<file path="config.mk">
export PLATFORM = ihp-sg13g2
export DESIGN_NAME = mem_access_ctrl
export DESIGN_NICKNAME = d
export VERILOG_FILES = /design/src/rtl/mem_access_ctrl_pkg.sv /design/src/rtl/mem_access_ctrl_load_extend.sv /design/src/rtl/mem_access_ctrl.sv
export SDC_FILE = /design/constraint.sdc
export NUM_CORES = 1
export LEC_CHECK = 0
export ABC_AREA = 1
export BUFFER_PORTS_ARGS = -buffer_cell sg13g2_buf_2
export CORE_MARGIN = 20
export CORE_UTILIZATION = 31
export CTS_BUF_LIST = sg13g2_buf_16
export DETAILED_ROUTE_END_ITERATION = 7
export HOLD_SLACK_MARGIN = 0.12
export SYNTH_ARGS = -nofsm -noshare
export SYNTH_HDL_FRONTEND = slang
export SYNTH_SLANG_ARGS = --single-unit
</file>
<file path="constraint.sdc">
create_clock -name i_clk -period 1.13 [get_ports i_clk]
set_input_delay 0 -clock i_clk [delete_from_list [all_inputs] [get_ports i_clk]]
set_output_delay 0 -clock i_clk [all_outputs]
set_load 0.02 [all_outputs]
</file>
<file path="src/rtl/mem_access_ctrl_pkg.sv">
// ---------------------------------------------------------------------------
// mem_access_ctrl_pkg
//   Shared definitions for the load/store sequencer that sits between the
//   core's load/store stage and the data memory.
//   Contents:
//     - RV32I funct3 encodings for loads and stores
//     - FSM state encoding
//     - default read latency of the memory
//     - helpers for request legality, store byte enables and store lanes
// ---------------------------------------------------------------------------
package mem_access_ctrl_pkg;

    localparam logic [2:0] F3_B  = 3'b000;
    localparam logic [2:0] F3_H  = 3'b001;
    localparam logic [2:0] F3_W  = 3'b010;
    localparam logic [2:0] F3_BU = 3'b100;
    localparam logic [2:0] F3_HU = 3'b101;

    localparam int DEFAULT_RD_LATENCY = 1;

    typedef enum logic [2:0] {
        ST_IDLE = 3'd0,
        ST_WR   = 3'd1,
        ST_RD   = 3'd2,
        ST_WAIT = 3'd3,
        ST_RESP = 3'd4
    } state_t;

    // Unsigned variants exist only for loads, so BU/HU stores are rejected.
    // Halfwords need an even address, words a 4-byte aligned one.
    function automatic logic req_illegal(input logic       we,
                                         input logic [2:0] funct3,
                                         input logic [1:0] byte_off);
        logic bad;
        bad = 1'b0;
        case (funct3)
            F3_B:    bad = 1'b0;
            F3_H:    bad = byte_off[0];
            F3_W:    bad = (byte_off != 2'b00);
            F3_BU:   bad = we;
            F3_HU:   bad = we | byte_off[0];
            default: bad = 1'b1;
        endcase
        return bad;
    endfunction

    function automatic logic [3:0] store_wen(input logic [2:0] funct3,
                                             input logic [1:0] byte_off);
        logic [3:0] wen;
        wen = 4'b0000;
        case (funct3)
            F3_B:    wen = 4'b0001 << byte_off;
            F3_H:    wen = 4'b0011 << byte_off;
            F3_W:    wen = 4'b1111;
            default: wen = 4'b0000;
        endcase
        return wen;
    endfunction

    // The memory picks lanes with the byte enables, so the store data is
    // simply replicated across every lane it could land in.
    function automatic logic [31:0] store_wd(input logic [2:0]  funct3,
                                             input logic [31:0] wdata);
        logic [31:0] wd;
        wd = 32'h0;
        case (funct3)
            F3_B:    wd = {4{wdata[7:0]}};
            F3_H:    wd = {2{wdata[15:0]}};
            F3_W:    wd = wdata;
            default: wd = 32'h0;
        endcase
        return wd;
    endfunction

endpackage

</file>
<file path="src/rtl/mem_access_ctrl_load_extend.sv">
// ---------------------------------------------------------------------------
// mem_access_ctrl_load_extend
//   Combinational load data alignment and extension.
//   Ports:
//     rd       in  32  raw word from memory
//     byte_off in   2  byte offset of the load inside the word
//     funct3   in   3  RV32I load funct3 (B/H/W/BU/HU)
//     data     out 32  aligned, sign/zero-extended load result
// ---------------------------------------------------------------------------
module mem_access_ctrl_load_extend
    import mem_access_ctrl_pkg::*;
(
    input  logic [31:0] rd,
    input  logic [1:0]  byte_off,
    input  logic [2:0]  funct3,
    output logic [31:0] data
);

    logic [31:0] shifted;

    // Move the addressed byte/halfword down to bit 0 before extending.
    assign shifted = rd >> {byte_off, 3'b000};

    always_comb begin
        data = 32'h0;
        case (funct3)
            F3_B:    data = {{24{shifted[7]}}, shifted[7:0]};
            F3_H:    data = {{16{shifted[15]}}, shifted[15:0]};
            F3_W:    data = shifted;
            F3_BU:   data = {24'h0, shifted[7:0]};
            F3_HU:   data = {16'h0, shifted[15:0]};
            default: data = 32'h0;
        endcase
    end

endmodule

</file>
<file path="src/rtl/mem_access_ctrl.sv">
// ---------------------------------------------------------------------------
// mem_access_ctrl
//   Sequencer between the core load/store stage and the data memory. Takes
//   one load/store per valid/ready handshake, drives word address, byte
//   enables and lane-replicated write data, waits out the memory read
//   latency and returns extended load data or an error. One transaction in
//   flight; every output is registered.
//   Ports:
//     i_clk, i_rstn                 clock, async active-low reset
//     i_req_valid/o_req_ready       request handshake
//     i_req_we/funct3/addr/wdata    request payload (latched on accept)
//     o_rsp_valid/i_rsp_ready       response handshake
//     o_rsp_rdata/o_rsp_err         response payload
//     o_mem_addr/wd/wen/ren         memory command
//     i_mem_rd                      memory read data
// ---------------------------------------------------------------------------
module mem_access_ctrl
    import mem_access_ctrl_pkg::*;
#(
    parameter int HEIGHT         = 256,
    parameter int MEM_RD_LATENCY = DEFAULT_RD_LATENCY
) (
    input  logic        i_clk,
    input  logic        i_rstn,
    input  logic        i_req_valid,
    output logic        o_req_ready,
    input  logic        i_req_we,
    input  logic [2:0]  i_req_funct3,
    input  logic [31:0] i_req_addr,
    input  logic [31:0] i_req_wdata,
    output logic        o_rsp_valid,
    input  logic        i_rsp_ready,
    output logic [31:0] o_rsp_rdata,
    output logic        o_rsp_err,
    output logic [31:0] o_mem_addr,
    output logic [31:0] o_mem_wd,
    output logic [3:0]  o_mem_wen,
    output logic        o_mem_ren,
    input  logic [31:0] i_mem_rd
);

    // 33 bits so that a memory spanning the full 4 GiB still compares correctly.
    localparam logic [32:0] ADDR_LIMIT = 33'(HEIGHT) << 2;
    localparam int          CNT_W      = (MEM_RD_LATENCY > 1) ? $clog2(MEM_RD_LATENCY) : 1;
    localparam logic [CNT_W-1:0] CNT_LAST = CNT_W'(MEM_RD_LATENCY - 1);

    state_t           state;
    logic [2:0]       funct3_q;
    logic [1:0]       off_q;
    logic [CNT_W-1:0] lat_cnt;
    logic [31:0]      load_data;
    logic             req_bad;
    logic             accept;

    assign accept  = o_req_ready & i_req_valid;
    assign req_bad = req_illegal(i_req_we, i_req_funct3, i_req_addr[1:0])
                   | ({1'b0, i_req_addr} >= ADDR_LIMIT);

    mem_access_ctrl_load_extend u_load_extend (
        .rd       (i_mem_rd),
        .byte_off (off_q),
        .funct3   (funct3_q),
        .data     (load_data)
    );

    // Single FSM with registered outputs. o_req_ready only rises on an
    // edge seen in IDLE, so it stays low for the first cycle after reset.
    // The read strobe is sampled by the memory on the edge leaving RD; WAIT
    // then lets MEM_RD_LATENCY edges pass and captures on the last of them.
    always_ff @(posedge i_clk or negedge i_rstn) begin
        if (!i_rstn) begin
            state       <= ST_IDLE;
            funct3_q    <= 3'b000;
            off_q       <= 2'b00;
            lat_cnt     <= '0;
            o_req_ready <= 1'b0;
            o_rsp_valid <= 1'b0;
            o_rsp_rdata <= 32'h0;
            o_rsp_err   <= 1'b0;
            o_mem_addr  <= 32'h0;
            o_mem_wd    <= 32'h0;
            o_mem_wen   <= 4'b0000;
            o_mem_ren   <= 1'b0;
        end else begin
            case (state)
                ST_IDLE: begin
                    if (accept) begin
                        o_req_ready <= 1'b0;
                        funct3_q    <= i_req_funct3;
                        off_q       <= i_req_addr[1:0];
                        if (req_bad) begin
                            o_rsp_valid <= 1'b1;
                            o_rsp_err   <= 1'b1;
                            o_rsp_rdata <= 32'h0;
                            state       <= ST_RESP;
                        end else if (i_req_we) begin
                            o_mem_addr <= {i_req_addr[31:2], 2'b00};
                            o_mem_wen  <= store_wen(i_req_funct3, i_req_addr[1:0]);
                            o_mem_wd   <= store_wd(i_req_funct3, i_req_wdata);
                            state      <= ST_WR;
                        end else begin
                            o_mem_addr <= {i_req_addr[31:2], 2'b00};
                            o_mem_ren  <= 1'b1;
                            state      <= ST_RD;
                        end
                    end else begin
                        o_req_ready <= 1'b1;
                    end
                end
                ST_WR: begin
                    o_mem_wen   <= 4'b0000;
                    o_rsp_valid <= 1'b1;
                    o_rsp_err   <= 1'b0;
                    o_rsp_rdata <= 32'h0;
                    state       <= ST_RESP;
                end
                ST_RD: begin
                    o_mem_ren <= 1'b0;
                    lat_cnt   <= '0;
                    state     <= ST_WAIT;
                end
                ST_WAIT: begin
                    if (lat_cnt == CNT_LAST) begin
                        o_rsp_rdata <= load_data;
                        o_rsp_err   <= 1'b0;
                        o_rsp_valid <= 1'b1;
                        state       <= ST_RESP;
                    end else begin
                        lat_cnt <= lat_cnt + 1'b1;
                    end
                end
                ST_RESP: begin
                    if (i_rsp_ready) begin
                        o_rsp_valid <= 1'b0;
                        o_rsp_rdata <= 32'h0;
                        o_rsp_err   <= 1'b0;
                        o_mem_addr  <= 32'h0;
                        o_mem_wd    <= 32'h0;
                        o_req_ready <= 1'b1;
                        state       <= ST_IDLE;
                    end
                end
                default: begin
                    state <= ST_IDLE;
                end
            endcase
        end
    end

endmodule

</file>
# == After elaboration in Yosys (flattened, before gate mapping) ==
# Index checks and enable logic that the tools add are counted.
# totals
regBits,113
input_bits,104
output_inout_bits,104
wordCells,98
# op_classes
n_addsub,1
magnitude_cmp,1
eq_ne,19
shift,3
n_mux,42
bitwise_logic,3
n_reduce_logical,17
# ops
cell,n
$mux 32,9
$pmux 32 s5,1
$pmux 32 s2,2
$pmux 32 s4,1
$pmux 32 s3,1
$ge 32x11->1 const B,1
$shr 32x5->32,1
$eq 3x3->1 const B,5
$pmux 3 s5,1
$ne 2x2->1 const B,7
$eq 3x2->1 const B,4
$mux 3,4
$mux 4,3
$pmux 4 s3,1
$reduce_and 4->1,3
$mux 1,11
$reduce_and 5->1,2
$reduce_bool 2->1,5
$eq 3x1->1 const B,3
$logic_not 3->1,3
$pmux 1 s4,2
$pmux 4 s2,1
$pmux 1 s2,3
$pmux 1 s5,1
9 further kinds,11

# == Longest topological paths before layout ==
# Gate-level depths: netlist (run 1).
# depth
word_depth,6
mapped_depth,15
ltp_nobuf,11

# == Hierarchy ==
# Synthesis (run 1) repeated with hierarchy kept, for this count alone.
# unflattened
hier_cells,785
area_unflattened_um2,11141.9
# by_module_without_submodules
module,instances,cells_per_inst,area_per_inst_um2,seq_area_each_um2
mem_access_ctrl,1,601,9490.8,5388.8
mem_access_ctrl_load_extend,1,184,1651.1,0.0

# == Worst setup path after synthesis (run 1) ==
# OpenSTA, ideal clock, no wires.
# synth_path
kind,flip-flop to flip-flop
from,reg state[0]
to,reg o_rsp_rdata[10]
t_arrival_ns,0.988
required_ns,1.002
slack_ns,0.014
stages_incl_launch_ff,11
n_path_buf,2
path_cell_list,dfrbpq_1 > nor2_2 > nand2_1 > nor2_1 > inv_1 > nand2_1 > nand2b_2 > buf_8 > buf_16 > nand2_1 > o21ai_1
# synth_via
elab_chain_len,3
elab_cells_between_ends,11
cone_classes,7 x eq/ne; 1 x mux; 3 x reduce/logical
# synth_lines
item,line,text
from (decl),mem_access_ctrl.sv:47,state_t state;
from (signal assigned),mem_access_ctrl.sv:72,state <= ST_IDLE;
from (signal assigned),mem_access_ctrl.sv:95,state <= ST_RESP;
from (signal assigned),mem_access_ctrl.sv:100,state <= ST_WR;
$eq 3x1->1 (tied with other cells),mem_access_ctrl.sv:85,case (state)
$reduce_bool 4->1 (no source line) / $ne 2x2->1 (equally long branches),n/a,
$reduce_and 5->1 (no source line),n/a,
to (signal assigned),mem_access_ctrl.sv:124,o_rsp_rdata <= load_data;
to (decl),mem_access_ctrl.sv:33,"output logic [31:0] o_rsp_rdata,"
# Several ways; a longest one is shown, not always the timed one.
# A chain may end at the register's enable or synchronous reset.

# == Final worst setup path (run 1) ==
# layout_path
from,reg state[1]
to,reg o_mem_wd[14]
# layout_via
elab_chain_len,3
elab_cells_between_ends,9
cone_classes,5 x eq/ne; 1 x mux; 3 x reduce/logical
# layout_lines
item,line,text
$eq 3x3->1 / $logic_not 3->1 (equally long branches),mem_access_ctrl.sv:85,
$ne 2x2->1 (no source line) / $reduce_bool 2->1 (equally long branches),n/a,
$reduce_and 5->1 (no source line),n/a,
to (signal assigned),mem_access_ctrl.sv:99,"o_mem_wd <= store_wd(i_req_funct3, i_req_wdata);"
to (decl),mem_access_ctrl.sv:36,"output logic [31:0] o_mem_wd,"
# Several ways; a longest one is shown, not always the timed one.

==> flow_metrics.env, run 1 <==
export IMPL_fmaxAchievable_ghz=0.8876
export IMPL_synthCells=737
export IMPL_end_kind="register"
export IMPL_clock_path_buffers=2
export IMPL_die_x_um=226.8
export IMPL_drt_iter0_markers=190
export IMPL_n_tap_cell=0
export IMPL_dp_hpwl_mm=23.42
export IMPL_r2r_start="state[1]"
export IMPL_route_metal4_wl_um=328
export IMPL_yosys_area_top_type="dfrbpq_1"
export IMPL_p_leak_nw=1253
export IMPL_drv_fanout=1
export IMPL_grt_use_total=0.07464
export IMPL_slew_headroom=0.8466
export IMPL_viasPerCell=5.330
export IMPL_crit_arrival_ns=1.22
export IMPL_numPortBuffers=205
export IMPL_synth_comb_area_leader="simple AND/OR/NAND/NOR gates"
export IMPL_rsz0062_at_grt="true"
export IMPL_crit_chain="nor2_2 -> nand2_2 -> inv_4 -> nand2b_2 -> nand2_2 -> inv_2 -> nand4_1 -> buf_2 -> buf_8 -> buf_1 -> nand2_1 -> nand2_1"
export IMPL_dr_pass1_iters=4
export IMPL_n_antenna_cell=0
export IMPL_ys_ff_latch=110
export IMPL_dieArea_mm2=0.05142
export IMPL_power_mw=17.32
export IMPL_final_hold_viol_count=0
export IMPL_required_ns=1.23
export IMPL_final_core_util=0.4646
export IMPL_nets=1235
export IMPL_hold_start="i_req_wdata[29]"
export IMPL_initial_core_util=0.3200
export IMPL_wl_mm=29.64
export IMPL_maxCapViolations=0
export IMPL_criticalPathCategory="reg2reg"
export IMPL_htreeDepth=4
export IMPL_die_h_um=226.8
export IMPL_cts_tree="done"
export IMPL_place_congestion=0.5785
export IMPL_grt_pass1_vias=6200
export IMPL_yosysWarnings=1
export IMPL_core_area_mm2=0.03379
export IMPL_power_density_mw_per_mm2=1103
export IMPL_drive_above_1_share=0.3077
export IMPL_min_period_ns=1.127
export IMPL_ant_nets=0
export IMPL_num_vias=6028
export IMPL_syn_area_per_cell_um2=14.67
export IMPL_numCtsBuffers=17
export IMPL_wl_metal3_mm=13.33
export IMPL_num_rows=48
export IMPL_netlist_top_cells_area="dfrbpq_1 (50%), nand2_1 (14%), o21ai_1 (5.9%), nor2_1 (3.5%), nand4_1 (3.4%)"
export IMPL_cts_sinks=110
export IMPL_ctsRootBufferMaster="buf_16"
export IMPL_grt_max_degree=17
export IMPL_wire_per_inst_um=26.21
export IMPL_drc=0
export IMPL_pre_cts_slack_ns=-0.09494
export IMPL_netlist_area_mm2=0.01081
export IMPL_worst_pin_slew_ns=0.3847
export IMPL_synth_cell_types=28
export IMPL_slowest_delay_ns=0.19
export IMPL_critPathMaxFanout=8
export IMPL_wl_metal2_mm=15.98
export IMPL_critPathTopFamily="simple AND/OR/NAND/NOR gates"
export IMPL_synth_top_area_share=0.4983
export IMPL_hp_class="in2reg"
export IMPL_ys_flop_type="dfrbpq_1"
export IMPL_setup_slack_ns=0.003396
export IMPL_multi_input_area_mm2=0.004545
export IMPL_clock_skew_ns=0.008305
export IMPL_clk_latency_ns=0.22
export IMPL_violations="max-fanout violations"
export IMPL_gr_total_overflow=0
export IMPL_synthMostInstantiatedCell="nand2_1"
export IMPL_synth_area_mux_share=0
export IMPL_grt_pass1_wl_mm=43.52
export IMPL_synthXorXnorAreaFrac=0
export IMPL_ys_seq_area_frac=0.4983
export IMPL_antenna_found_initial=0
export IMPL_synth_compound_area_frac=0.1050
export IMPL_final_setup_viol_count=0
export IMPL_crit_buf_inv=5
export IMPL_boundaryPins=208
export IMPL_status="complete, but fails checks"
export IMPL_yosys_top_cells_count="nand2_1 (207), dfrbpq_1 (110), o21ai_1 (70)"
export IMPL_syn2layout_area_growth_pct=45.17
export IMPL_slew_violations=0
export IMPL_cpMaxStageDelayCell="dfrbpq_2"
export IMPL_startpoint="state[1]"
export IMPL_path_clk_slew_ns=0.03
export IMPL_cp_start_kind="register"
export IMPL_vdd_drop_max_mv=49.78
export IMPL_synthSimpleGateAreaFrac=0.3029
export IMPL_seq_area_mm2=0.005394
export IMPL_final_period_utilization=0.9970
export IMPL_fillers=2013
what timing repair did:
item	in CTS	in global routing
pin swaps	1	31
setup buffers	0	17
endpoints found under the setup margin	36	76
hold buffers	65	2
endpoints found under the hold margin	61	2
gates resized for setup	3	73
cell usage in the layout, fill, tap and decap left out, drive strengths merged, types with 2 or more instances in the layout:
master       instances
nor2b               39
nand3               17
and2                 8
dlygate4sd3         67
buf                372
a21oi               42
o21ai               70
nand2b               4
nor3                24
inv                 60
nand2              214
a22oi               10
dfrbpq             110
tielo                2
nand4               34
nor2                57
worst register-to-register path: cells and delay by family (launching register included):
| kind | cells | stage delay (ns) |
|---|---|---|
| buffers and inverters | 5 | 0.38 |
| flip-flops | 1 | 0.19 |
| AND/OR/NAND/NOR | 7 | 0.44 |
through the flow:
step / instance area, µm² / hold slack (ns) / std cells / TNS (ns)
after floorplan: 10820 / 0.09701 / 738 / 0
after global placement: 13280 / 0.1920 / 1030 / -2.360
after global routing: 15700 / 0.1354 / 1131 / -0.9645
after CTS: 15140 / 0.1201 / 1114 / 0
final: 15700 / 0.1487 / 1131 / 0
after detailed placement: 13280 / 0.1884 / 1030 / -3.115
final cells by class:
type / instances / area share
Multi-Input combinational cell: 520 / 0.2895
Timing Repair Buffer: 422 / 0.2946
Tie cell: 2 / 0.0009246
Clock buffer: 17 / 0.04912
Clock inverter: 2 / 0.0006935
Inverter: 58 / 0.02150
Sequential cell: 110 / 0.3436
cells by family after synthesis:
logic type,count (synthesis)
AO/OA/AOI/OAI,122
AND/OR/NAND/NOR,398
flip-flops,110
other,1
buffers and inverters,106
path summary, 6_finish.rpt:
check / slack [ns] / cells after the start / endpoint
setup / recovery: 0.003 / 12 / o_mem_wd[14]
hold / removal: 0.15 / 5 / o_mem_wd[29]
setup reg to reg: 0.003 / 12 / o_mem_wd[14]
hold reg to reg: 0.27 / 1 / o_mem_addr[19]
max in group asynchronous: 0.23 / 4 / o_mem_addr[22]
min in group asynchronous: 0.46 / 2 / o_mem_wd[31]
where the power goes:
part           switching [mW]  internal (mW)
Clock                    1.13           2.18
Sequential              0.402           6.64
Combinational            3.71           3.25
Total                    5.25           12.1
registers in the layout, indices dropped and copies added, names as in the netlist:
name and count:
o_mem_ren 1, state 3, o_mem_addr 30, o_rsp_err 1
o_mem_wd 32, o_rsp_valid 1, o_mem_wen 4, off_q 2
o_rsp_rdata 32, funct3_q 3, o_req_ready 1
routing by layer:
metal | vias to the layer above | GRT usage | share of wire
Metal1 | 3259 | - | -
Metal2 | 2707 | 0.1817 | 0.54
Metal3 | 62 | 0.1230 | 0.45
Metal4 | 0 | 0 | 0.011
Metal5 | - | 0 | 0
Power figures use the tool's default switching activity.
==> inputs of run 2 (changes only) <==
==> constraint.sdc (replaced) <==
create_clock -name i_clk -period 1.3 [get_ports i_clk]
set_input_delay 0 -clock i_clk [delete_from_list [all_inputs] [get_ports i_clk]]
set_output_delay 0 -clock i_clk [all_outputs]
set_load 0.02 [all_outputs]
==> flow_metrics.env, run 2 (same netlist as run 1, synthesis figures left out) <==
export IMPL_clock_skew_ns=0.008109
export IMPL_power_density_mw_per_mm2=928.3
export IMPL_nets=1194
export IMPL_initial_core_util=0.3200
export IMPL_dr_pass1_iters=4
export IMPL_end_kind="register"
export IMPL_hold_path_depth=6
export IMPL_num_vias=5878
export IMPL_metal3_usage=0.1226
export IMPL_crit_arrival_ns=1.24
export IMPL_route_metal4_wl_um=333
export IMPL_numCtsBuffers=17
export IMPL_grt_use_total=0.07447
export IMPL_slew_violations=0
export IMPL_viasPerCell=5.393
export IMPL_gr_total_overflow=0
export IMPL_die_x_um=226.8
export IMPL_r2r_slack_ns=0.14
export IMPL_drc=0
export IMPL_maxCapViolations=0
export IMPL_die_h_um=226.8
export IMPL_wl_mm=28.56
export IMPL_final_setup_viol_count=0
export IMPL_path_clk_slew_ns=0.03
export IMPL_n_tap_cell=0
export IMPL_dieArea_mm2=0.05142
export IMPL_wl_metal2_mm=15.24
export IMPL_final_cell_mix="buf_2 (225), nand2_1 (205), dfrbpq_1 (108)"
export IMPL_required_ns=1.38
export IMPL_cp_start_kind="register"
export IMPL_criticalPathCategory="reg2reg"
export IMPL_drt_iter0_markers=196
export IMPL_setup_slack_ns=0.1388
export IMPL_r2r_cells=9
export IMPL_boundaryPins=208
export IMPL_hp_class="in2reg"
export IMPL_stdcell_count=1090
export IMPL_final_period_utilization=0.8932
export IMPL_core_area_mm2=0.03379
export IMPL_dp_cells=995
export IMPL_placedInstanceArea_mm2=0.01293
export IMPL_slew_headroom=0.8942
export IMPL_syn2layout_area_growth_pct=38.10
export IMPL_gr_usage_metal4=0
export IMPL_clk_latency_ns=0.22
export IMPL_min_period_ns=1.161
export IMPL_grt_pass1_wl_mm=43.41
export IMPL_drv_fanout=1
export IMPL_worst_pin_slew_ns=0.2652
export IMPL_wl_metal3_mm=12.99
export IMPL_n_antenna_cell=0
export IMPL_wire_per_inst_um=26.20
export IMPL_fmaxAchievable_ghz=0.8612
export IMPL_cts_sinks=110
export IMPL_pre_cts_slack_ns=0.003342
export IMPL_antenna_found_initial=0
export IMPL_place_congestion=0.5745
export IMPL_power_mw=13.86
export IMPL_use_metal2=0.1815
export IMPL_drive_above_1_share=0.2716
export IMPL_p_leak_nw=1279
export IMPL_htreeDepth=4
export IMPL_critPathMaxFanout=8
export IMPL_vdd_drop_max_mv=11.28
export IMPL_grt_max_degree=17
export IMPL_ctsRootBufferMaster="buf_16"
export IMPL_num_rows=48
export IMPL_violations="max-fanout violations"
export IMPL_cts_tree="done"
export IMPL_ant_nets=0
export IMPL_status="complete, but fails checks"
export IMPL_grt_busiest_layer="Metal2"
export IMPL_layout_commonest_cell="buf_2"
export IMPL_final_hold_viol_count=0
export IMPL_fin_area_mm2=0.01493
export IMPL_rsz0062_at_grt="false"
export IMPL_reg_top3="o_mem_wd: 32 flops, o_rsp_rdata: 32 flops, o_mem_addr: 30 flops"
export IMPL_grt_pass1_vias=6197
export IMPL_dp_hpwl_mm=22.86
export IMPL_tns_ns=0
export IMPL_fillers=2075
export IMPL_numPortBuffers=205
export IMPL_clock_path_buffers=2
[run 2: cell count changes in the layout (fill, tap and decap cells not counted), sizes merged]
cell,previous run,this run
buf,372,333
dlygate4sd3,67,65
[run 2: path summary, 6_finish.rpt]
path | start | end
worst min-delay path | i_req_addr[1] | o_mem_wen[1]
worst max register to register | state[1] | o_rsp_valid
worst min register to register | o_mem_addr[13] | o_mem_addr[13]
worst max-delay path | state[1] | o_rsp_valid
min in group asynchronous | i_rstn | o_mem_wd[8]
max in group asynchronous | i_rstn | o_rsp_rdata[12]
[run 2: through the flow]
stage                     utilization  hold WS, ns
final                          0.4420       0.1444
after global routing           0.4420       0.1451
after detailed placement       0.3825       0.1849
after global placement         0.3823       0.1872
after CTS                      0.4372       0.1282
after floorplan                     -      0.09701
[run 2: worst max-delay path, cell delays in order, from the launching register on]
cell and delay, ns:
dfrbpq_2 0.19, nor2_2 0.11, nand2_2 0.11, nor2_2 0.09, inv_2 0.06, nand2_1 0.04
nand2b_2 0.15, buf_4 0.14, nand2_1 0.08, o21ai_1 0.05
[run 2: cell type report]
| class | count | area [µm²] | area share |
|---|---|---|---|
| tie | 2 | 14.52 | 0.0009719 |
| clock buffer | 17 | 771.1 | 0.05163 |
| clock inverter | 2 | 10.89 | 0.0007290 |
| inverter | 58 | 330.2 | 0.02211 |
| multi-input combinational | 520 | 4422 | 0.2961 |
| sequential | 110 | 5392 | 0.3611 |
| timing repair buffer | 381 | 3993 | 0.2674 |
[run 2: routing by layer]
metal	share of wire	up-vias
Metal3	0.45	71
Metal4	0.012	0
Metal5	0	-
Metal1	-	3179
Metal2	0.53	2628
[run 2: report_power, final]
group / internal (mW) / switching (mW)
Sequential: 5.77 / 0.324
Combinational: 1.97 / 2.94
Clock: 1.89 / 0.963
[run 2: timing repair]
action                                  in CTS  in global routing
pin swaps                                    0                  5
setup buffers                                0                 11
hold buffers                                65                  0
gates cloned                                 0                  0
gates resized for setup                      1                 17
endpoints found under the hold margin       59                  0
endpoints found under the setup margin       1                 73
